[config.mk]
export PLATFORM = asap7
export DESIGN_NAME = reset_sequencer
export DESIGN_NICKNAME = d
export VERILOG_FILES = /design/src/rtl/reset_pkg.sv /design/src/rtl/sync_2ff.sv /design/src/rtl/reset_sequencer.sv
export SDC_FILE = /design/constraint.sdc
export NUM_CORES = 1
export LEC_CHECK = 0
export BUFFER_PORTS_ARGS = -buffer_cell BUFx2_ASAP7_75t_R
export CAP_MARGIN = 20
export CORE_MARGIN = 2
export CORE_UTILIZATION = 55
export CORNER = WC
export DETAILED_ROUTE_END_ITERATION = 10
export PLACE_DENSITY = 0.77
export SLEW_MARGIN = 20
export SYNTH_ARGS = -nofsm -noshare
export SYNTH_HDL_FRONTEND = slang
export SYNTH_SLANG_ARGS = --single-unit
[constraint.sdc]
# times in ps, capacitances in fF
create_clock -name clk_in -period 730 [get_ports clk_in]
set_input_delay 146 -clock clk_in [delete_from_list [all_inputs] [get_ports clk_in]]
set_output_delay 146 -clock clk_in [all_outputs]
set_load 1 [all_outputs]
[src/rtl/reset_pkg.sv]
// Shared types and constants for the SoC reset sequencer.
package reset_pkg;

  localparam int unsigned RESET_COUNT_W = 8;

  typedef enum logic [1:0] {
    POWER_ON  = 2'd0,
    LOCK_LOSS = 2'd1,
    BUTTON    = 2'd2,
    SOFTWARE  = 2'd3
  } reset_cause_t;

  typedef enum logic [1:0] {
    WAIT_LOCK = 2'd0,
    HOLD      = 2'd1,
    RUN       = 2'd2
  } seq_state_t;

  function automatic logic [RESET_COUNT_W-1:0] sat_inc(input logic [RESET_COUNT_W-1:0] v);
    if (v == {RESET_COUNT_W{1'b1}}) begin
      sat_inc = v;
    end else begin
      sat_inc = v + {{(RESET_COUNT_W-1){1'b0}}, 1'b1};
    end
  endfunction

endpackage

[src/rtl/sync_2ff.sv]
// Two-flop synchronizer bringing an asynchronous level into the clk_in domain.
module sync_2ff (
  input  logic clk_in,
  input  logic reset_in,
  input  logic d_in,
  output logic q_out
);

  logic meta_q;
  logic sync_q;

  // synchronizer chain, cleared to 0 by the async reset
  always_ff @(posedge clk_in or negedge reset_in) begin
    if (!reset_in) begin
      meta_q <= 1'b0;
      sync_q <= 1'b0;
    end else begin
      meta_q <= d_in;
      sync_q <= meta_q;
    end
  end

  assign q_out = sync_q;

endmodule

[src/rtl/reset_sequencer.sv]
// SoC reset controller: waits for stable PLL lock, stretches reset, then
// re-sequences on lock loss, button or software request and records the cause.
module reset_sequencer
  import reset_pkg::*;
#(
  parameter int unsigned LOCK_STABLE_CYCLES = 16,
  parameter int unsigned HOLD_CYCLES        = 8
) (
  input  logic                     clk_in,
  input  logic                     reset_in,
  input  logic                     locked_in,
  input  logic                     btn_pulse_in,
  input  logic                     sw_req_in,
  output logic                     soc_reset_out,
  output logic [1:0]               cause_out,
  output logic [RESET_COUNT_W-1:0] reset_count_out
);

  localparam int unsigned SW = $clog2(LOCK_STABLE_CYCLES) + 1;
  localparam int unsigned HW = $clog2(HOLD_CYCLES) + 1;
  localparam logic [SW-1:0] STABLE_LAST = SW'(LOCK_STABLE_CYCLES - 1);
  localparam logic [HW-1:0] HOLD_LAST   = HW'(HOLD_CYCLES - 1);

  logic                     locked_sync;
  seq_state_t               state_q,  state_d;
  logic [SW-1:0]            stable_q, stable_d;
  logic [HW-1:0]            hold_q,   hold_d;
  reset_cause_t             cause_q,  cause_d;
  logic [RESET_COUNT_W-1:0] count_q,  count_d;
  logic                     soc_q,    soc_d;

  sync_2ff u_lock_sync (
    .clk_in   (clk_in),
    .reset_in (reset_in),
    .d_in     (locked_in),
    .q_out    (locked_sync)
  );

  // next-state logic; lock loss outranks button, button outranks software
  always_comb begin
    state_d  = state_q;
    stable_d = stable_q;
    hold_d   = hold_q;
    cause_d  = cause_q;
    count_d  = count_q;
    case (state_q)
      WAIT_LOCK: begin
        if (!locked_sync) begin
          stable_d = {SW{1'b0}};
        end else if (stable_q == STABLE_LAST) begin
          state_d = HOLD;
          hold_d  = {HW{1'b0}};
        end else begin
          stable_d = stable_q + {{(SW-1){1'b0}}, 1'b1};
        end
        if (btn_pulse_in) begin
          cause_d = BUTTON;
        end else begin
          cause_d = cause_q;
        end
      end
      HOLD: begin
        if (!locked_sync) begin
          state_d  = WAIT_LOCK;
          stable_d = {SW{1'b0}};
          cause_d  = LOCK_LOSS;
        end else if (btn_pulse_in) begin
          hold_d  = {HW{1'b0}};
          cause_d = BUTTON;
        end else if (hold_q == HOLD_LAST) begin
          state_d = RUN;
        end else begin
          hold_d = hold_q + {{(HW-1){1'b0}}, 1'b1};
        end
      end
      RUN: begin
        if (!locked_sync) begin
          state_d  = WAIT_LOCK;
          stable_d = {SW{1'b0}};
          cause_d  = LOCK_LOSS;
          count_d  = sat_inc(count_q);
        end else if (btn_pulse_in) begin
          state_d = HOLD;
          hold_d  = {HW{1'b0}};
          cause_d = BUTTON;
          count_d = sat_inc(count_q);
        end else if (sw_req_in) begin
          state_d = HOLD;
          hold_d  = {HW{1'b0}};
          cause_d = SOFTWARE;
          count_d = sat_inc(count_q);
        end else begin
          state_d = RUN;
        end
      end
      default: begin
        state_d  = WAIT_LOCK;
        stable_d = {SW{1'b0}};
        hold_d   = {HW{1'b0}};
      end
    endcase
    // SoC reset is released exactly while the next state is RUN
    soc_d = (state_d == RUN);
  end

  // state and output registers
  always_ff @(posedge clk_in or negedge reset_in) begin
    if (!reset_in) begin
      state_q  <= WAIT_LOCK;
      stable_q <= {SW{1'b0}};
      hold_q   <= {HW{1'b0}};
      cause_q  <= POWER_ON;
      count_q  <= {RESET_COUNT_W{1'b0}};
      soc_q    <= 1'b0;
    end else begin
      state_q  <= state_d;
      stable_q <= stable_d;
      hold_q   <= hold_d;
      cause_q  <= cause_d;
      count_q  <= count_d;
      soc_q    <= soc_d;
    end
  end

  assign soc_reset_out   = soc_q;
  assign cause_out       = cause_q;
  assign reset_count_out = count_q;

endmodule

# Word-level counts from Yosys, hierarchy flattened
# Index checks and enable logic that the tools add are counted.
# totals
register_bits	24
output_inout_bits	11
elab_cells	66
# op_classes
add_sub_neg	3
eq_ne	16
mux	32
n_reduce_logical	7
# op_table
operator	n
2-to-1 mux 4 bit	8
2-to-1 mux 8 bit	4
2-to-1 mux 2 bit	13
2-to-1 mux 5 bit	3
inequality test 3 bit, second input constant	4
case mux 2 bit (3 select lines)	2
case mux 4 bit (3 select lines)	1
case mux 5 bit (2 select lines)	1
adder 8 x 1 -> 8 bit, second input constant	1
equality test 8 bit, second input constant	1
inequality test 2 x 1 -> 1 bit, second input constant	3
AND reduction 2 bit	3
AND reduction 6 bit	1
adder 5 x 1 -> 5 bit, second input constant	1
equality test 5 x 4 -> 1 bit, second input constant	1
adder 4 x 1 -> 4 bit, second input constant	1
equality test 2 bit, second input constant	2
equality test 4 x 3 -> 1 bit, second input constant	1
inequality test 2 bit, second input constant	2
inequality test 4 bit, second input constant	1
nonzero test 3 bit	1
equality test 2 x 1 -> 1 bit, second input constant	1
zero test 2 bit	1
OR reduction 2 bit	1

# Longest topological paths before layout
# Gate-level depths: netlist of the first run.
# depth
depth_word	6
depth_mapped	6
mapped_depth_nobuf	4

# By module
# From an unflattened synthesis of the first run, not the netlist that was laid out.
# unflattened
hier_cells	147
hier_area_um2	20.922
# modules_own_cells
module	n_inst	cells_per_inst	area_each_um2
reset_sequencer	1	142	19.975
sync_2ff	1	5	0.948

# Worst setup path before layout of the first run
# OpenSTA, ideal clock, no wires.
# synth_path
kind	in2reg
from	in btn_pulse_in
to	reg count_q[2] (netlist: reset_count_out[2])
arrival_ps	380.2
slack_ps	315.6
stages	5
cell_sequence	BUFx3 -> NOR3x1 -> OR3x1 -> OR4x2 -> XNOR2x2
# synth_between
elab_chain_cells	2
# synth_rtl
item	line	rtl
start, declared	reset_sequencer.sv:12	input logic btn_pulse_in,
inequality test 3 bit (no line) or 2-to-1 mux 8 bit (tied branches)	--	
AND reduction 2 bit (no line) or 2-to-1 mux 8 bit (tied branches)	--	
end signal, assigned	reset_sequencer.sv:113	count_q <= {RESET_COUNT_W{1'b0}};
end signal, assigned	reset_sequencer.sv:120	count_q <= count_d;
end, declared	reset_sequencer.sv:29	logic [RESET_COUNT_W-1:0] count_q, count_d;
# Several ways; a longest one is shown, not always the timed one.
# A chain may end at the register's enable or synchronous reset.

# Worst setup path in the final report of the first run
# layout_path
from	reg soc_q (netlist: soc_reset_out)
to	out soc_reset_out
# layout_lines
item	line	rtl
start, declared	reset_sequencer.sv:30	logic soc_q, soc_d;
start signal, assigned	reset_sequencer.sv:114	soc_q <= 1'b0;
start signal, assigned	reset_sequencer.sv:121	soc_q <= soc_d;
end, declared	reset_sequencer.sv:14	output logic soc_reset_out,
# No word-level cell between the ends.

==> results of run 1 <==
==> area by class of cell <==
class	count	area share (%)
Clock buffer	4	1.32
Inverter	24	4.81
Multi-Input combinational cell	81	39.5
Sequential cell	23	39.4
Tap cell	42	5.53
Tie cell	23	4.55
Timing Repair Buffer	15	4.94
==> cell usage in the layout (no fill, tap or decap), types with 4 or more instances in the layout <==
master and instances:
AO21x1 8, INVx1 23, NOR2x1 8, TIEHIx1 23, BUFx2 19, DFFASRHQNx1 23
AND2x2 7, OA21x2 5, AND3x1 6, OR3x1 9, XNOR2x2 4
==> sequential cells by signal, summed over array words and instances (netlist names) <==
signal              cells
reset_count_out         8
stable_q                5
hold_q                  4
cause_out               2
soc_reset_out           1
state_q                 1
u_lock_sync.meta_q      1
u_lock_sync.q_out       1
==> power breakdown <==
group / internal [mW] / switching, mW
clock: 0.00436 / 0.00854
sequential: 0.0215 / 0.00146
combinational: 0.00297 / 0.00369
==> logic make-up (layout without fill, tap and decap cells) <==
kind of cell,after synthesis,count (layout)
simple gates,49,49
buf+inv,30,43
flops,23,23
xor+xnor,5,5
other cells,1,23
compound gates,27,27
==> layer usage <==
layer  GRT usage [%]  vias up  part of all wire (%)
M7                 0        -                     0
M6                 0        0                     0
M5              1.00        0                   1.2
M4              1.76       10                   9.5
M3              8.67       71                    50
M2              9.93      760                    39
M1                 -      507                     -
==> path summary, 6_finish.rpt <==
path,cells after the start,end,startpoint
max,2,soc_reset_out,soc_reset_out$_DFF_PN0_
min,1,u_lock_sync.q_out$_DFF_PN0_,u_lock_sync.meta_q$_DFF_PN0_
max reg2reg,4,hold_q[1]$_DFFE_PN0P_,soc_reset_out$_DFF_PN0_
min reg2reg,1,u_lock_sync.q_out$_DFF_PN0_,u_lock_sync.meta_q$_DFF_PN0_
max in group asynchronous,1,stable_q[2]$_DFFE_PN0P_,reset_in
min in group asynchronous,1,reset_count_out[0]$_DFFE_PN0P_,reset_in
==> metrics by stage <==
stage | cell area [sq um] | utilization, % | hold slack (ps) | setup WS, ps | cells
final | 22.1 | 66.9 | 62.5 | 217 | 212
after global routing | 22.1 | 66.9 | 58.3 | 195 | 212
after CTS | 22.1 | 66.9 | 64.7 | 217 | 212
after detailed placement | 21.8 | 66.0 | 74.4 | 290 | 208
after global placement | 21.8 | 66.0 | 68.4 | 295 | 208
after floorplan | 20.1 | - | 67.2 | 316 | 157
==> critical path, delay by kind of cell (launching register included) <==
family	cells	cell delay, ps
flops	1	169
buf+inv	2	125
==> run_results.csv, run 1 <==
group,metric,value,unit
outcome,status,"completed",
timing,max_freq,1950,MHz
drt,dr.pass1.iters,3,
timing,clock_skew,7.90,ps
drt,wl_m4,32,microns
synth,yosysTopAreaCellShare,45.6,%
synth,yosysTopAreaCell,"DFFASRHQNx1",
final_layout,fill_cells,171,
die,initial_core_util,57.8,%
synth,netlist_instances,135,
synth,synth-adder-area-share,0,%
timing,tightest_slew,173,ps
global_route,grt_max_degree,24,
synth,synth_flop_cell,"DFFASRHQNx1",
timing,setup_viol,0,
drt,ant_nets,0,
global_route,grt_pass1_wl,576,microns
global_route,grt_overflow,0,
critical_path,critPathCaptureType,"primary output",
critical_path,crit_path_start_kind,"flip-flop",
synth,synthArstFlopShare,100,%
synth,yosysUniqueCellTypes,35,
clock_network,numCtsBuffers,3,
clock_network,postCtsSetupBuffers,0,
critical_path,rrSetupSlack,287,ps
critical_path,crit_type,"reg2out",
timing,rsz0062_at_grt,"no",
critical_path,slowest_delay,169,ps
synth,yosysWarnings,1,
timing,fin_crit,513,ps
drt,wl_m2,131,microns
die,die_area,98.0,sq um
die,core_region_area,33.1,sq um
final_layout,final_layout_size_suffix_gt1_share,25.9,%
drt,wl_m3,169,microns
place,io_buffer_count,15,
critical_path,cp.arrival,367,ps
die,die-height,9.90,microns
synth,synth.avg_cell_area,0.142,sq um
min_path,hp-class,"reg2reg",
synth,synth-xor-area-share,4.27,%
timing,period_share,70.3,%
pwr,irDropWorstVdd,1.22,mV
drt,drt-total-wl,337,microns
drt,avgRoutedWirePerCell,1.59,microns
global_route,grt.total_usage,4.39,%
die,io_pins,16,
pwr,power.leakage,211,nW
synth,netlist_area,19.1,sq um
synth,synth_comb_area_leader,"simple AND/OR/NAND/NOR gates",
final_layout,multi_input_area,8.73,sq um
synth,yosys.area_share.simple,25.3,%
global_route,grt_pass1_vias,1275,
synth,ys_seq_area_share,45.6,%
synth,synth_compound_area_share,16.1,%
final_layout,antenna_cells,0,
clock_network,ctsLongestPathBuffers,2,
critical_path,crit_path_top_delay_cell,"DFFASRHQNx1",
timing,tns,0,ps
die,dieWidth,9.90,microns
clock_network,clk_latency,72,ps
synth,synth_area_leaders,"DFFASRHQNx1 (46%), INVx1 (5.3%), OR3x1 (4.1%), AO21x1 (3.7%), NOR2x1 (3.7%)",
clock_network,cts.sinks,23,
place,gp_congestion,0.512,
clock_network,tritoncts,"built",
pwr,p_total,0.0427,mW
drt,dr_total_vias,1348,
clock_network,h-tree-depth,1,
pwr,power_density,1930,nW/um^2
critical_path,required,584,ps
clock_network,post_cts_resized,0,
drt,drt_iter0_drc,39,
critical_path,cp_cell_sequence,"INVx1 -> BUFx2",
flow_run,cap_violations,0,
synth,yosys-top-cells-count,"DFFASRHQNx1 (23), INVx1 (23), OR3x1 (9), AO21x1 (8), NOR2x1 (8)",
timing,slew_headroom,46.0,%
place,dp_hpwl,259,microns
drt,viasPerCell,6.36,
clock_network,clk_pin_slew,60,ps
clock_network,cts_root_buffer,"BUFx2",
clock_network,hold_buffers,0,
synth,synth_seq_cells,23,
timing,finalHoldViolations,0,
critical_path,cp_max_fo,15,
timing,maxSlewViolCount,0,
final_layout,seq_area,8.72,sq um
final_layout,areaGrowthSynthToFinish,15.7,%
final_layout,layout.nets,176,
die,fp-row-count,21,
drt,drc,0,
Note: power is estimated with default switching activity, not from simulation.
==> run 2: changes to the inputs <==
==> constraint.sdc (replaced) <==
# times in ps, capacitances in fF
create_clock -name clk_in -period 480 [get_ports clk_in]
set_input_delay 96 -clock clk_in [delete_from_list [all_inputs] [get_ports clk_in]]
set_output_delay 96 -clock clk_in [all_outputs]
set_load 1 [all_outputs]
==> run 2 against run 1 <==
- count of clock-buffer cells in the layout unchanged
- die area unchanged
- register-to-register slack worse by 210 ps
- sequential share of layout area down 0.39 points
- clock skew down 0.99 ps
- sequential power grew 51%
- critical path depth increased by 1
- hold slack worse by 46 ps
- global-route usage down 0.23 points
- via count decreased by 1.3%
- largest cell class unchanged
- highest routed layer unchanged
==> run_results.csv, run 2 (same netlist as run 1, synthesis figures left out) <==
group,metric,value,unit
critical_path,r2r_cells,3,
timing,fin_crit,465,ps
clock_network,tritoncts,"built",
critical_path,crit_path_start_kind,"flip-flop",
critical_path,r2r_end,"reset_count_out[2]$_DFFE_PN0P_",
die,die_area,98.0,sq um
clock_network,clk_pin_slew,57,ps
final_layout,layout.nets,179,
global_route,grt_pass1_vias,1266,
critical_path,critPathTopFamily,"flip-flops",
critical_path,cp_max_fo,15,
drt,ant_nets,0,
drt,drc,0,
critical_path,crit_path_top_delay_cell,"DFFASRHQNx1",
flow_run,cap_violations,0,
critical_path,cp_cell_sequence,"INVx1 -> BUFx2 -> BUFx2",
min_path,min_from,"locked_in",
die,fp-row-count,21,
final_layout,final_layout_size_suffix_gt1_share,27.2,%
drt,wl_m4,29,microns
place,io_buffer_count,15,
clock_network,clk_latency,70,ps
clock_network,post_cts_resized,0,
final_layout,stdcell_area,22.4,sq um
pwr,p_total,0.0645,mW
drt,avgRoutedWirePerCell,1.54,microns
critical_path,crit_type,"reg2out",
critical_path,rrSetupSlack,76,ps
timing,clock_skew,6.91,ps
min_path,hold_path_depth,1,
clock_network,h-tree-depth,1,
clock_network,ctsLongestPathBuffers,2,
die,io_pins,16,
timing,rsz0062_at_grt,"no",
global_route,busiest_layer,"M2",
critical_path,cp.arrival,369,ps
timing,tns,0,ps
die,initial_core_util,57.8,%
global_route,grt_max_degree,24,
critical_path,required,384,ps
die,core_region_area,33.1,sq um
drt,drt-total-wl,331,microns
critical_path,critPathBufInv,3,
drt,dr_total_vias,1330,
drt,dr.pass1.iters,2,
die,die-height,9.90,microns
clock_network,numCtsBuffers,3,
place,placed_area,22.1,sq um
critical_path,crit_top_cell,"BUFx2",
critical_path,slowest_delay,168,ps
drt,wl_m3,169,microns
critical_path,rr_startpoint,"soc_reset_out$_DFF_PN0_",
clock_network,hold_buffers,0,
timing,finalHoldViolations,0,
global_route,use_m2,8.83,%
global_route,m4_usage,2.05,%
timing,slew_headroom,45.1,%
clock_network,cts_root_buffer,"BUFx2",
drt,wl_m2,128,microns
clock_network,postCtsSetupBuffers,0,
global_route,grt.total_usage,4.15,%
critical_path,path_depth,3,
min_path,hp-class,"in2reg",
global_route,grt_overflow,0,
global_route,use_m3,8.67,%
global_route,grt_pass1_wl,555,microns
outcome,status,"completed",
drt,viasPerCell,6.19,
min_path,min_to,"u_lock_sync.meta_q$_DFF_PN0_",
timing,period_share,96.8,%
final_layout,antenna_cells,0,
place,dp_hpwl,262,microns
clock_network,cts.sinks,23,
timing,maxSlewViolCount,0,
timing,tightest_slew,176,ps
timing,max_freq,2150,MHz
pwr,irDropWorstVdd,2.85,mV
final_layout,areaGrowthSynthToFinish,16.8,%
pwr,power.leakage,216,nW
die,dieWidth,9.90,microns
pwr,power_density,2890,nW/um^2
timing,setup_viol,0,
final_layout,layout_common_cells,"INVx1 (23), DFFASRHQNx1 (23), TIEHIx1 (23), BUFx2 (22), OR3x1 (9)",
critical_path,critPathCaptureType,"primary output",
place,gp_congestion,0.519,
drt,drt_iter0_drc,24,
final_layout,largest_reg_flops,8,
==> run 2: where the power goes <==
group,total [mW],switching [mW],internal [mW]
Clock,0.0191,0.0125,0.00662
Sequential,0.0347,0.00193,0.0327
Combinational,0.0107,0.00594,0.00459
==> run 2: area by class of cell <==
class                      instances  area (sq um)
tap                               42          1.22
multi-input combinational         81          8.73
timing repair buffer              18          1.31
clock buffer                       4         0.292
inverter                          24          1.06
fill                             179          10.7
sequential                        23          8.72
tie                               23          1.01
==> run 2: metal layers <==
| layer | part of all wire (%) | vias to the layer above |
|---|---|---|
| M3 | 51 | 64 |
| M4 | 8.8 | 11 |
| M5 | 1.2 | 0 |
| M7 | 0 | - |
| M2 | 39 | 741 |
| M1 | - | 514 |
| M6 | 0 | 0 |
==> run 2: worst max-delay path by stage <==
stage,end,start,slack [ps]
2_1_floorplan,reset_count_out[6]$_DFFE_PN0P_,reset_count_out[0]$_DFFE_PN0P_,104
3_5_place_dp,hold_q[1]$_DFFE_PN0P_,soc_reset_out$_DFF_PN0_,84
4_1_cts,soc_reset_out,soc_reset_out$_DFF_PN0_,16
3_3_place_gp,reset_count_out[6]$_DFFE_PN0P_,reset_count_out[0]$_DFFE_PN0P_,91
5_1_grt,soc_reset_out,soc_reset_out$_DFF_PN0_,1
6_report,soc_reset_out,soc_reset_out$_DFF_PN0_,15
==> run 2: per-stage QoR <==
stage | utilization [%] | instances | worst slack [ps] | hold WS, ps
after floorplan | - | 157 | 104 | 67.2
after global placement | 66.7 | 211 | 91.2 | 69.0
after detailed placement | 66.7 | 211 | 84.4 | 70.4
after CTS | 67.6 | 215 | 16.4 | 13.9
after global routing | 67.6 | 215 | 1.01 | 8.30
final | 67.6 | 215 | 15.3 | 16.7
==> run 3: changes to the inputs <==
--- a/config.mk
+++ b/config.mk
@@ -7,11 +7,13 @@
 export LEC_CHECK = 0
 export BUFFER_PORTS_ARGS = -buffer_cell BUFx2_ASAP7_75t_R
 export CAP_MARGIN = 20
+export CELL_PAD_IN_SITES_DETAIL_PLACEMENT = 0
+export CELL_PAD_IN_SITES_GLOBAL_PLACEMENT = 1
 export CORE_MARGIN = 2
-export CORE_UTILIZATION = 55
+export CORE_UTILIZATION = 47
 export CORNER = WC
 export DETAILED_ROUTE_END_ITERATION = 10
-export PLACE_DENSITY = 0.77
+export PLACE_DENSITY_LB_ADDON = 0.1
 export SLEW_MARGIN = 20
 export SYNTH_ARGS = -nofsm -noshare
 export SYNTH_HDL_FRONTEND = slang
==> run 3 against run 2 <==
- total power grew 1.3%
- via count is essentially flat
- core utilization shrank 10 points
- worst setup slack gained 5.3 ps
- routed wire length shrank 0.91%
- non-clock buffer count is the same
- largest power group unchanged
- die area grew 10%
==> run_results.csv, run 3 (same netlist as run 1, synthesis figures left out) <==
group,metric,value,unit
clock_network,numCtsBuffers,3,
min_path,hp-class,"in2reg",
place,io_buffer_count,15,
final_layout,final_layout_size_suffix_gt1_share,27.2,%
clock_network,cts_root_buffer,"BUFx2",
place,placed_cells,215,
critical_path,crit_top_cell,"BUFx2",
critical_path,rr_startpoint,"reset_count_out[0]$_DFFE_PN0P_",
clock_network,clk_latency,72,ps
die,die_area,108,sq um
critical_path,cp.arrival,363,ps
timing,maxSlewViolCount,0,
critical_path,crit_path_top_delay_cell,"DFFASRHQNx1",
drt,wl_m2,120,microns
global_route,grt_pass1_vias,1208,
critical_path,cp_cell_sequence,"INVx1 -> BUFx2 -> BUFx2",
drt,wl_m4,23,microns
timing,period_share,95.7,%
clock_network,clk_pin_slew,61,ps
timing,finalHoldViolations,0,
die,die-height,10.4,microns
timing,tightest_slew,171,ps
die,initial_core_util,48.8,%
critical_path,rrSetupSlack,75,ps
die,io_pins,16,
min_path,min_to,"u_lock_sync.meta_q$_DFF_PN0_",
critical_path,r2r_end,"reset_count_out[6]$_DFFE_PN0P_",
die,dieWidth,10.4,microns
drt,drt-total-wl,328,microns
final_layout,layout_common_cells,"INVx1 (23), DFFASRHQNx1 (23), TIEHIx1 (23), BUFx2 (22), OR3x1 (9)",
timing,rsz0062_at_grt,"no",
final_layout,antenna_cells,0,
critical_path,r2r_cells,4,
clock_network,postCtsSetupBuffers,0,
min_path,hold_path_depth,1,
pwr,power.leakage,216,nW
critical_path,crit_path_start_kind,"flip-flop",
clock_network,cts.sinks,23,
final_layout,instances_no_fill,219,
global_route,grt_max_degree,24,
final_layout,areaGrowthSynthToFinish,17.5,%
timing,slew_headroom,46.5,%
drt,viasPerCell,6.08,
critical_path,required,384,ps
drt,wl_m3,172,microns
clock_network,ctsLongestPathBuffers,2,
die,core_region_area,39.2,sq um
critical_path,crit_type,"reg2out",
timing,setup_viol,0,
drt,drt_iter0_drc,30,
drt,ant_nets,0,
die,fp-row-count,23,
place,placed_area,22.2,sq um
global_route,grt.total_usage,3.84,%
final_layout,stdcell_area,22.5,sq um
timing,fin_crit,459,ps
outcome,status,"completed",
drt,dr_total_vias,1331,
final_layout,largest_reg_flops,8,
clock_network,tritoncts,"built",
critical_path,cp_max_fo,15,
critical_path,slowest_delay,168,ps
pwr,irDropWorstVdd,0.976,mV
final_layout,layout.nets,179,
drt,drc,0,
timing,clock_skew,7.04,ps
final_layout,fin_util,57.3,%
drt,dr.pass1.iters,3,
place,dp_hpwl,257,microns
clock_network,post_cts_resized,0,
timing,max_freq,2180,MHz
clock_network,hold_buffers,0,
global_route,grt_overflow,0,
timing,tns,0,ps
clock_network,h-tree-depth,1,
pwr,power_density,2910,nW/um^2
place,gp_congestion,0.503,
critical_path,critPathCaptureType,"primary output",
global_route,grt_pass1_wl,550,microns
min_path,min_from,"locked_in",
flow_run,cap_violations,0,
drt,avgRoutedWirePerCell,1.50,microns
==> run 3: cell counts in the layout (fill, tap and decap cells not counted) <==
Identical to the previous run, type by type.
==> run 3: critical path: cells and delay by family, from the launching register on <==
family	cells	cell delay, ps
flip-flops	1	168
buffers and inverters	3	122
==> run 3: metrics by stage <==
stage	total power [mW]	setup slack, ps	hold slack [ps]
2_1_floorplan	0.0432	104	67.2
3_3_place_gp	0.0462	85.8	70.7
3_5_place_dp	0.0463	85.4	70.7
4_1_cts	0.0656	20.0	11.2
5_1_grt	0.0677	4.02	5.85
6_report	0.0653	20.6	12.1
==> run 3: worst max path at each step <==
stage | start | end | slack, ps
after global placement | reset_count_out[0]$_DFFE_PN0P_ | reset_count_out[6]$_DFFE_PN0P_ | 86
final | soc_reset_out$_DFF_PN0_ | soc_reset_out | 21
after CTS | soc_reset_out$_DFF_PN0_ | soc_reset_out | 20
after floorplan | reset_count_out[0]$_DFFE_PN0P_ | reset_count_out[6]$_DFFE_PN0P_ | 104
after detailed placement | reset_count_out[0]$_DFFE_PN0P_ | reset_count_out[6]$_DFFE_PN0P_ | 85
after global routing | soc_reset_out$_DFF_PN0_ | soc_reset_out | 4
==> run 3: layer usage <==
layer,GRT usage (%),vias up,part of all wire [%]
M7,0,-,0
M5,1.29,0,3.4
M3,8.00,54,52
M2,7.60,748,37
M6,0,0,0
M4,1.73,15,7.0
M1,-,514,-
==> run 3: report_power, final <==
group	leakage (nW)	internal [mW]	switching, mW
logic	160	0.00459	0.00577
clock network	3.77	0.00663	0.0135
registers	52.3	0.0327	0.00195
==> run 3: layout make-up <==
type	count	area, sq um
fillers	221	16.8
multi-input cells	81	8.73
flip-flops and latches	23	8.72
well taps	46	1.34
repair buffers	18	1.31
inverters	24	1.06
tie cells	23	1.01
clock buffers	4	0.292
